--- config.mk ---
export PLATFORM = asap7
export DESIGN_NAME = fifo_rd_stream
export DESIGN_NICKNAME = d
export VERILOG_FILES = /design/src/rtl/fifo_rd_stream.sv
export SDC_FILE = /design/constraint.sdc
export NUM_CORES = 1
export LEC_CHECK = 0
export BUFFER_PORTS_ARGS = -buffer_cell BUFx2_ASAP7_75t_R
export CAP_MARGIN = 20
export CORE_MARGIN = 1.5
export CORE_UTILIZATION = 35
export CORNER = BC
export DETAILED_ROUTE_END_ITERATION = 12
export GPL_ROUTABILITY_DRIVEN = 0
export PLACE_DENSITY_LB_ADDON = 0.25
export SLEW_MARGIN = 20
export SYNTH_ARGS = -nofsm -noshare
export SYNTH_HDL_FRONTEND = slang
export SYNTH_SLANG_ARGS = --single-unit
--- constraint.sdc ---
# times in ps, capacitances in fF
create_clock -name i_clk -period 190 [get_ports i_clk]
set_input_delay 0 -clock i_clk [delete_from_list [all_inputs] [get_ports i_clk]]
set_output_delay 0 -clock i_clk [all_outputs]
set_load 5 [all_outputs]
--- src/rtl/fifo_rd_stream.sv ---
// Read-side drain adapter for async_fifo: turns rden/empty/registered-rdata into a
// valid/ready stream through a 2-entry buffer, popping only when a slot is guaranteed.
module fifo_rd_stream #(
   parameter int DATA_WIDTH = 8,
   parameter int CNT_WIDTH  = 16
) (
   input  logic                  i_clk,
   input  logic                  i_rst_n,
   output logic                  o_fifo_rden,
   input  logic [DATA_WIDTH-1:0] i_fifo_rdata,
   input  logic                  i_fifo_empty,
   output logic                  o_valid,
   output logic [DATA_WIDTH-1:0] o_data,
   input  logic                  i_ready,
   output logic [1:0]            o_level,
   output logic [CNT_WIDTH-1:0]  o_count
);

   logic [1:0]            occ_q, occ_d;
   logic                  infl_q, infl_d;
   logic                  head_q, head_d;
   logic                  tail_q, tail_d;
   logic [DATA_WIDTH-1:0] slot0_q, slot0_d;
   logic [DATA_WIDTH-1:0] slot1_q, slot1_d;
   logic [CNT_WIDTH-1:0]  count_q, count_d;
   logic                  pop_s;
   logic [2:0]            credit_s;

   assign o_valid = (occ_q != 2'd0);
   assign pop_s   = o_valid & i_ready;

   // Occupancy after this edge, counting the word already in flight; never
   // underflows because a pop needs at least one buffered word.
   assign credit_s    = {1'b0, occ_q} + {2'b00, infl_q} - {2'b00, pop_s};
   assign o_fifo_rden = i_rst_n & ~i_fifo_empty & (credit_s < 3'd2);

   assign o_data  = head_q ? slot1_q : slot0_q;
   assign o_level = occ_q;
   assign o_count = count_q;

   // Next-state: land the in-flight word at tail, retire the head on a pop.
   always_comb begin
      occ_d   = credit_s[1:0];
      infl_d  = o_fifo_rden;
      head_d  = head_q;
      tail_d  = tail_q;
      slot0_d = slot0_q;
      slot1_d = slot1_q;
      count_d = count_q;
      if (infl_q) begin
         if (tail_q) begin
            slot1_d = i_fifo_rdata;
         end else begin
            slot0_d = i_fifo_rdata;
         end
         tail_d = ~tail_q;
      end else begin
         tail_d = tail_q;
      end
      if (pop_s) begin
         head_d  = ~head_q;
         count_d = count_q + {{(CNT_WIDTH-1){1'b0}}, 1'b1};
      end else begin
         head_d  = head_q;
         count_d = count_q;
      end
   end

   // State registers; reset discards buffered and in-flight words alike.
   always_ff @(posedge i_clk or negedge i_rst_n) begin
      if (!i_rst_n) begin
         occ_q   <= 2'd0;
         infl_q  <= 1'b0;
         head_q  <= 1'b0;
         tail_q  <= 1'b0;
         slot0_q <= {DATA_WIDTH{1'b0}};
         slot1_q <= {DATA_WIDTH{1'b0}};
         count_q <= {CNT_WIDTH{1'b0}};
      end else begin
         occ_q   <= occ_d;
         infl_q  <= infl_d;
         head_q  <= head_d;
         tail_q  <= tail_d;
         slot0_q <= slot0_d;
         slot1_q <= slot1_d;
         count_q <= count_d;
      end
   end

endmodule

**Word level (Yosys, flattened, before mapping)**

Index checks and enable logic that the tools add are counted.

- Bits in registers: 37
- Input bits: 12
- Output and inout bits: 28
- Logic and storage cells: 21

- Add/sub/neg operators: 3
- Reduce and logical (&&, ||, !) cells: 3
- Bitwise operators: 6
- $lt $le $gt $ge: 1
- Muxes and demuxes: 1

Operator list:

| operator | number |
|---|---|
| $add 16x1->16 const B | 1 |
| $mux 8 | 1 |
| $reduce_and 2->1 | 2 |
| $add 2x1->3 | 1 |
| $and 1x1->1 | 3 |
| $lt 3x2->1 const B | 1 |
| $not 1->1 | 3 |
| $sub 3x1->3 | 1 |
| $reduce_bool 2->1 | 1 |

**Logic depth before layout (Yosys ltp)**

Gate-level depths: netlist of run 1.

- Depth after elaboration: 5
- Mapped depth: 5
- Depth with buffers taken out: 4

**Least setup slack after synthesis of run 1**

Ideal clock, no wire load.

- Path kind: reg2reg
- From: register count_q[1], in the netlist o_count[1]
- To: register count_q[12], in the netlist o_count[12]
- Period minus slack after synthesis: 182.2 ps
- Slack: 7.8 ps
- Data arrival time: 166.6 ps
- Setup time: 15.6 ps
- Path buffers: 1
- Required time: 174.4 ps
- Stages on the path, launching flop included: 6
- Cell sequence: DFFASRHQNx1 OR5x1 OR3x1 BUFx6f OR5x1 XNOR2x1

- Word-level cells in the longest chain between the ends: 1

RTL lines:

| what | line | RTL |
|---|---|---|
| start, declared | 25 | `logic [CNT_WIDTH-1:0] count_q, count_d;` |
| start signal, assigned | 78 | `count_q <= {CNT_WIDTH{1'b0}};` |
| start signal, assigned | 86 | `count_q <= count_d;` |
| $add 16x1->16 | 62 | `count_d = count_q + {{(CNT_WIDTH-1){1'b0}}, 1'b1};` |

No other way between the ends.
A chain may end at the register's enable or synchronous reset.

**Worst setup path in the final report of run 1**

- From: register count_q[2], in the netlist o_count[2]
- To: register count_q[12], in the netlist o_count[12]

The elaborated chain is that of the path after synthesis.

==> results.md, run 1 <==
- Crit-path most repeated cell: OR5x1
- Status: finished, final reports clean
- Die width: 11.7 um
- Clock Sinks: 37
- WS Path Type: flip-flop to flip-flop
- Final Power: 1.60 mW
- Seq/Total Area, Yosys: 0.535
- Mapped cell area: 26.2 um^2
- Cts bufs inserted: 5
- Distinct cells, synth: 20
- Leakage: 16.9 nW
- Synth area leader: DFFASRHQNx1
- Area grow syn2layout: 37.6%
- DR DRC count: 0
- Post-Synthesis Cells: 171
- Worst Path Arrival: 204 ps
- Buffer and inverter count on the worst path: 0
- Final setup vio count: 0
- Post-synthesis adder-cell area fraction: 0
- Min cycle time layout: 179 ps
- Register clock-pin slew on the reported worst setup and hold paths: 24 ps
- Die area: 136 um^2
- Max Cap Viol: 0
- Fmax: 5.58 GHz
- WL per Instance: 1.30 um
- Crit path largest cell delay: 45 ps
- Share of cells above drive strength 1: 0.420
- Cell with the most instances after synthesis: DFFASRHQNx1
- Fill cell count: 393
- Area contributors post-synth: DFFASRHQNx1 53%, XNOR2x2 7.3%, AO21x1 5.7%
- Prevailing post-synth register cell: DFFASRHQNx1
- Top post-synthesis cells by count: 37 x DFFASRHQNx1, 30 x INVx1, 17 x AO21x1, 17 x NOR2x1, 12 x XNOR2x2
- N_diodes: 0
- Xor and xnor area share after synthesis: 0.113
- Unrepaired setup endpoints after global routing: false
- Cell depth of the worst flop-to-flop path: 4
- Placed insts: 311
- Routed vias/inst: 5.08
- Cell family with most CP delay: simple AND/OR/NAND/NOR gates
- Gr usage total: 0.0438
- Share of flip-flops with an asynchronous set or reset: 1.00
- ANT nets after route: 0
- Fin util: 0.499
- Worst setup SP type: flip-flop
- Pins Over Slew Limit: 0
- Placed Area: 32.7 um^2
- CTS root buffer: BUFx2
- Hold depth: 5
- Worst-skew pair later-pin latency: 37 ps
- Critical path endpoint category: flip-flop
- M3 Use GR: 0.0841
- Relative slew slack: 0.748
- Total global routing overflow: 0
- WP data required: 215 ps
- Core footprint: 72.3 um^2
- Area share of and/or/nand/nor cells after synthesis: 0.182
- Initial core utilization: 0.363
- I/O Buffers: 39
- Worst slew pin tran: 80.7 ps
- Tcrit/Tclk final: 0.944
- Top Usage Layer GRT: M2
- Final net count: 306
- Vias in the first global route: 1,776
- Largest net degree at the start of global routing: 38
- Worst min path class: primary input to flip-flop
- TNS Setup: 0 ps
- DP Wirelength: 331 um
- Main combinational cell family by area after synthesis: simple AND/OR/NAND/NOR gates
- Grt M2 use: 0.0918
- Post-Syn Area per Cell: 0.153 um^2
- #FFs+latches synth: 37
- Post-Place Worst Slack: 5.16 ps
- CTS tree: built
- Post-Route Skew: 3.35 ps
- Worst vdd ir: 7.25 mV
- Critical-path cell list: OR5x1 > OR3x2 > OR5x1 > XNOR2x1
- CP Depth: 4
- Synth warnings: 1
- Worst hold margin: 2.82 ps
- Fin cells: 355
- Top Ports: 40
- Compound-Gate Fraction of Synth Area: 0.102
- CP max-delay cell: DFFASRHQNx1
- CTS Buffer Depth: 2
- Synth top area share: 0.535
- Drt initial violations: 26
- First-pass GRT wire length: 771 um
- Drt pass-1 iters: 2
- Final Worst Setup Slack: 10.7 ps
- Power Dens Cells: 44,400 nW/um^2
- Vias post-DR: 1,802
- Final instance area: 36.1 um^2
- Die height: 11.7 um
- FP Rows: 31
- Hold Violations, Final: 0
- M4 Use GR: 0.0235
- Total wire length: 462 um
- H-tree levels: 2
- Worst Path Max Fanout: 11
-- layer usage --
metal  share of wire  wire length (um)  vias to the layer above
M1                 -                 -                      731
M2              0.40               183                      970
M3              0.46               213                       78
M4             0.095                44                       23
M5             0.043                20                        0
M6                 0                 0                        0
M7                 0                 0                        -
-- worst min-delay path: cells and delay by family --
kind          cells  cell delay [ps]
buf+inv           4               45
simple gates      1                9
-- sequential cells by signal (all words and copies together), names as in the netlist --
signal,cells
slot1_q,8
o_level,2
o_count,16
infl_q,1
head_q,1
tail_q,1
slot0_q,8
-- what timing repair did --
action	CTS	global route
hold buffers	38	0
setup endpoints to repair	0	4
setup buffers	0	0
endpoints found under the hold margin	58	0
resized for setup	0	1
-- layout by cell type, fill, tap and decap left out, drive strengths merged --
master	Yosys	routed
BUF	5	91
DFFASRHQN	37	37
TIEHI	1	37
INV	30	30
AO21	17	17
NOR2	17	17
XNOR2	17	17
OR3	9	9
NAND2	8	8
OA21	8	8
AND2	6	6
OR2	4	4
OR4	4	4
OR5	3	3
OAI21	2	2
AOI22	1	1
NOR3	1	1
XOR2	1	1
-- final timing paths --
| path | startpoint | to | slack [ps] |
|---|---|---|---|
| max | o_count[2]$_DFFE_PN0P_ | o_count[12]$_DFFE_PN0P_ | 11 |
| min | i_rst_n | infl_q$_DFF_PN0_ | 3 |
| max reg2reg | o_count[2]$_DFFE_PN0P_ | o_count[12]$_DFFE_PN0P_ | 11 |
| min reg2reg | o_count[15]$_DFFE_PN0P_ | o_count[15]$_DFFE_PN0P_ | 42 |
| max in group asynchronous | i_rst_n | o_count[2]$_DFFE_PN0P_ | 161 |
| min in group asynchronous | i_rst_n | slot1_q[6]$_DFFE_PN0P_ | 7 |
-- power by group --
part           internal (mW)  switching (mW)  leakage [nW]
Sequential             0.457          0.0992          4.30
Combinational          0.436           0.448          12.1
Clock                 0.0711          0.0908         0.446
Total                  0.964           0.638          16.9
-- area by class of cell --
cell class	instances	area [um^2]	area share
clock buffers	6	0.598	0.0166
well taps	62	1.81	0.0501
tie cells	37	1.62	0.0448
inverters	30	1.31	0.0363
multi-input cells	98	10.4	0.289
repair buffers	85	6.31	0.175
flip-flops and latches	37	14.0	0.389
-- cells by family (layout without fill, tap and decap cells) --
logic type | count (synthesis) | in the layout
DFF | 37 | 37
and+or+nand+nor | 52 | 52
other | 1 | 37
xor gates and xnor gates | 18 | 18
AOI/OAI and AO/OA | 28 | 28
buffers and inverters | 35 | 121
(Power assumes the default switching activity.)
==> run 2: changes to the inputs <==
--- a/config.mk
+++ b/config.mk
@@ -7,8 +7,10 @@
 export LEC_CHECK = 0
 export BUFFER_PORTS_ARGS = -buffer_cell BUFx2_ASAP7_75t_R
 export CAP_MARGIN = 20
+export CELL_PAD_IN_SITES_DETAIL_PLACEMENT = 2
+export CELL_PAD_IN_SITES_GLOBAL_PLACEMENT = 2
 export CORE_MARGIN = 1.5
-export CORE_UTILIZATION = 35
+export CORE_UTILIZATION = 33
 export CORNER = BC
 export DETAILED_ROUTE_END_ITERATION = 12
 export GPL_ROUTABILITY_DRIVEN = 0
==> results.md, run 2 (synthesis gave the netlist of run 1 again) <==
- Status: complete, but fails checks
- Failing checks: negative hold slack
- Worst vdd ir: 7.74 mV (+6.9%)
- Placed insts: 314 (+0.96%)
- Hold Violations, Final: 1 (+1)
- Total wire length: 546 um (+18%)
- Critical path endpoint category: flip-flop
- DR DRC count: 0 (unchanged)
- Die height: 11.9 um (+2.2%)
- Leakage: 17.3 nW (+2.5%)
- Max FFs per register: 16 (unchanged)
- N_diodes: 0 (unchanged)
- WP data required: 217 ps (+2 ps)
- WS Path Type: flip-flop to flip-flop
- Drt initial violations: 68 (+160%)
- Gr usage total: 0.0505 (+0.00671)
- Worst Path Max Fanout: 10 (-1)
- Worst-skew pair later-pin latency: 39 ps (about the same)
- M3 Use GR: 0.108 (+0.0235)
- Power Dens Cells: 45,500 nW/um^2 (+2.5%)
- Worst min path class: primary input to flip-flop
- Worst setup SP type: flip-flop
- Routed vias/inst: 5.11 (+0.64%)
- Worst slew pin tran: 84.1 ps (+3.40 ps)
- DP Wirelength: 379 um (+14%)
- Register clock-pin slew on the reported worst setup and hold paths: 26 ps (+2 ps)
- Worst Path Arrival: 206 ps (+2 ps)
- TNS Setup: 0 ps (unchanged)
- Clock Sinks: 37 (unchanged)
- Pins Over Slew Limit: 0 (unchanged)
- Top Ports: 40 (unchanged)
- H-tree levels: 2 (unchanged)
- Area grow syn2layout: 39.4%
- Cts bufs inserted: 5 (unchanged)
- WL per Instance: 1.52 um (+17%)
- Initial core utilization: 0.343 (-0.0199)
- Setup Fix Bufs, Post-CTS: 0 (unchanged)
- Vias post-DR: 1,839 (+2.1%)
- M4 Use GR: 0.0196 (-0.00394)
- Unrepaired setup endpoints after global routing: false
- Worst hold margin: -0.196 ps (-3.02 ps)
- Die width: 11.9 um (+2.2%)
- Top Usage Layer GRT: M3
- Final setup vio count: 0 (unchanged)
- Grt M2 use: 0.0998 (+0.00803)
- First-pass GRT wire length: 898 um (+16%)
- Vias in the first global route: 1,909 (+7.5%)
- CTS Buffer Depth: 2 (unchanged)
- FP Rows: 32 (+3.2%)
- Share of cells above drive strength 1: 0.426 (+0.00588)
- Total global routing overflow: 0 (unchanged)
- Most common cell after layout, fill and taps aside: BUFx2
- Final net count: 307 (+0.33%)
- I/O Buffers: 39 (unchanged)
- Tcrit/Tclk final: 0.944 (about the same)
- Fmax: 5.58 GHz (about the same)
- CTS tree: built
- Core footprint: 76.5 um^2 (+5.8%)
- Post-Route Skew: 2.99 ps (-0.361 ps)
- Min cycle time layout: 179 ps (-0.0495 ps)
- Fin cells: 360 (+1.4%)
- Die area: 142 um^2 (+4.5%)
- Drt pass-1 iters: 2 (unchanged)
- Relative slew slack: 0.737 (-0.0106)
- Commonest cells after routing, fill and taps aside: 83 x BUFx2, 37 x DFFASRHQNx1, 37 x TIEHIx1
- Fin util: 0.478 (-0.0215)
- Largest net degree at the start of global routing: 38 (unchanged)
- Max Cap Viol: 0 (unchanged)
- ANT nets after route: 0 (unchanged)
- CTS root buffer: BUFx2
-- run 2: cell types whose count changed in the layout (fill, tap and decap cells not counted) --
cell / before / now
BUFx2: 82 / 83
BUFx3: 8 / 9
BUFx12: 1 / 2
-- run 2: stage by stage --
stage               hold slack, ps  setup slack (ps)  total power, mW  cell area (um^2)
floorplan                    -16.9              7.79             1.21              27.8
global placement              11.9              10.4             1.41              32.9
detailed placement            11.9              8.12             1.41              32.9
CTS                          0.581              3.27             1.67              36.5
global route                  1.34              5.76             1.73              36.6
finish                      -0.196              10.7             1.66              36.6
-- run 2: cell type report --
type	instances	area [um^2]
Inverter	30	1.31
Tap cell	64	1.87
Multi-Input combinational cell	98	10.4
Clock buffer	8	0.904
Timing Repair Buffer	86	6.40
Fill cell	536	40.0
Tie cell	37	1.62
Sequential cell	37	14.0
-- run 2: final timing paths --
| check | start | to | slack, ps | depth (start not counted) |
|---|---|---|---|---|
| hold reg to reg | o_count[15]$_DFFE_PN0P_ | o_count[15]$_DFFE_PN0P_ | 44 | 2 |
| min in group asynchronous | i_rst_n | o_count[14]$_DFFE_PN0P_ | 5 | 4 |
| max in group asynchronous | i_rst_n | slot0_q[4]$_DFFE_PN0P_ | 162 | 4 |
| setup reg to reg | o_count[1]$_DFFE_PN0P_ | o_count[9]$_DFFE_PN0P_ | 11 | 4 |
| setup / recovery | o_count[1]$_DFFE_PN0P_ | o_count[9]$_DFFE_PN0P_ | 11 | 4 |
| hold / removal | i_rst_n | infl_q$_DFF_PN0_ | -0.2 | 5 |
-- run 2: what timing repair did --
action | 4_1_cts | 5_1_grt
endpoints found under the setup margin | 0 | 3
endpoints found under the hold margin | 58 | 0
hold buffers | 38 | 0
resized for setup | 0 | 1
-- run 2: report_power, final --
part	internal (mW)	total (mW)	switching, mW
clock network	0.113	0.214	0.101
registers	0.457	0.559	0.102
logic	0.436	0.890	0.454
total	1.01	1.66	0.656
-- run 2: metal layers --
layer | routed length [um] | up-vias
M1 | - | 736
M2 | 211 | 1002
M3 | 275 | 73
M4 | 36 | 28
M5 | 22 | 0
M6 | 0 | 0
M7 | 0 | -
-- run 2: worst max-delay path: stages, from the launching register on --
cell	delay [ps]
DFFASRHQNx1	46
OR5x1	34
OR3x2	36
OR3x1	27
XNOR2x2	22
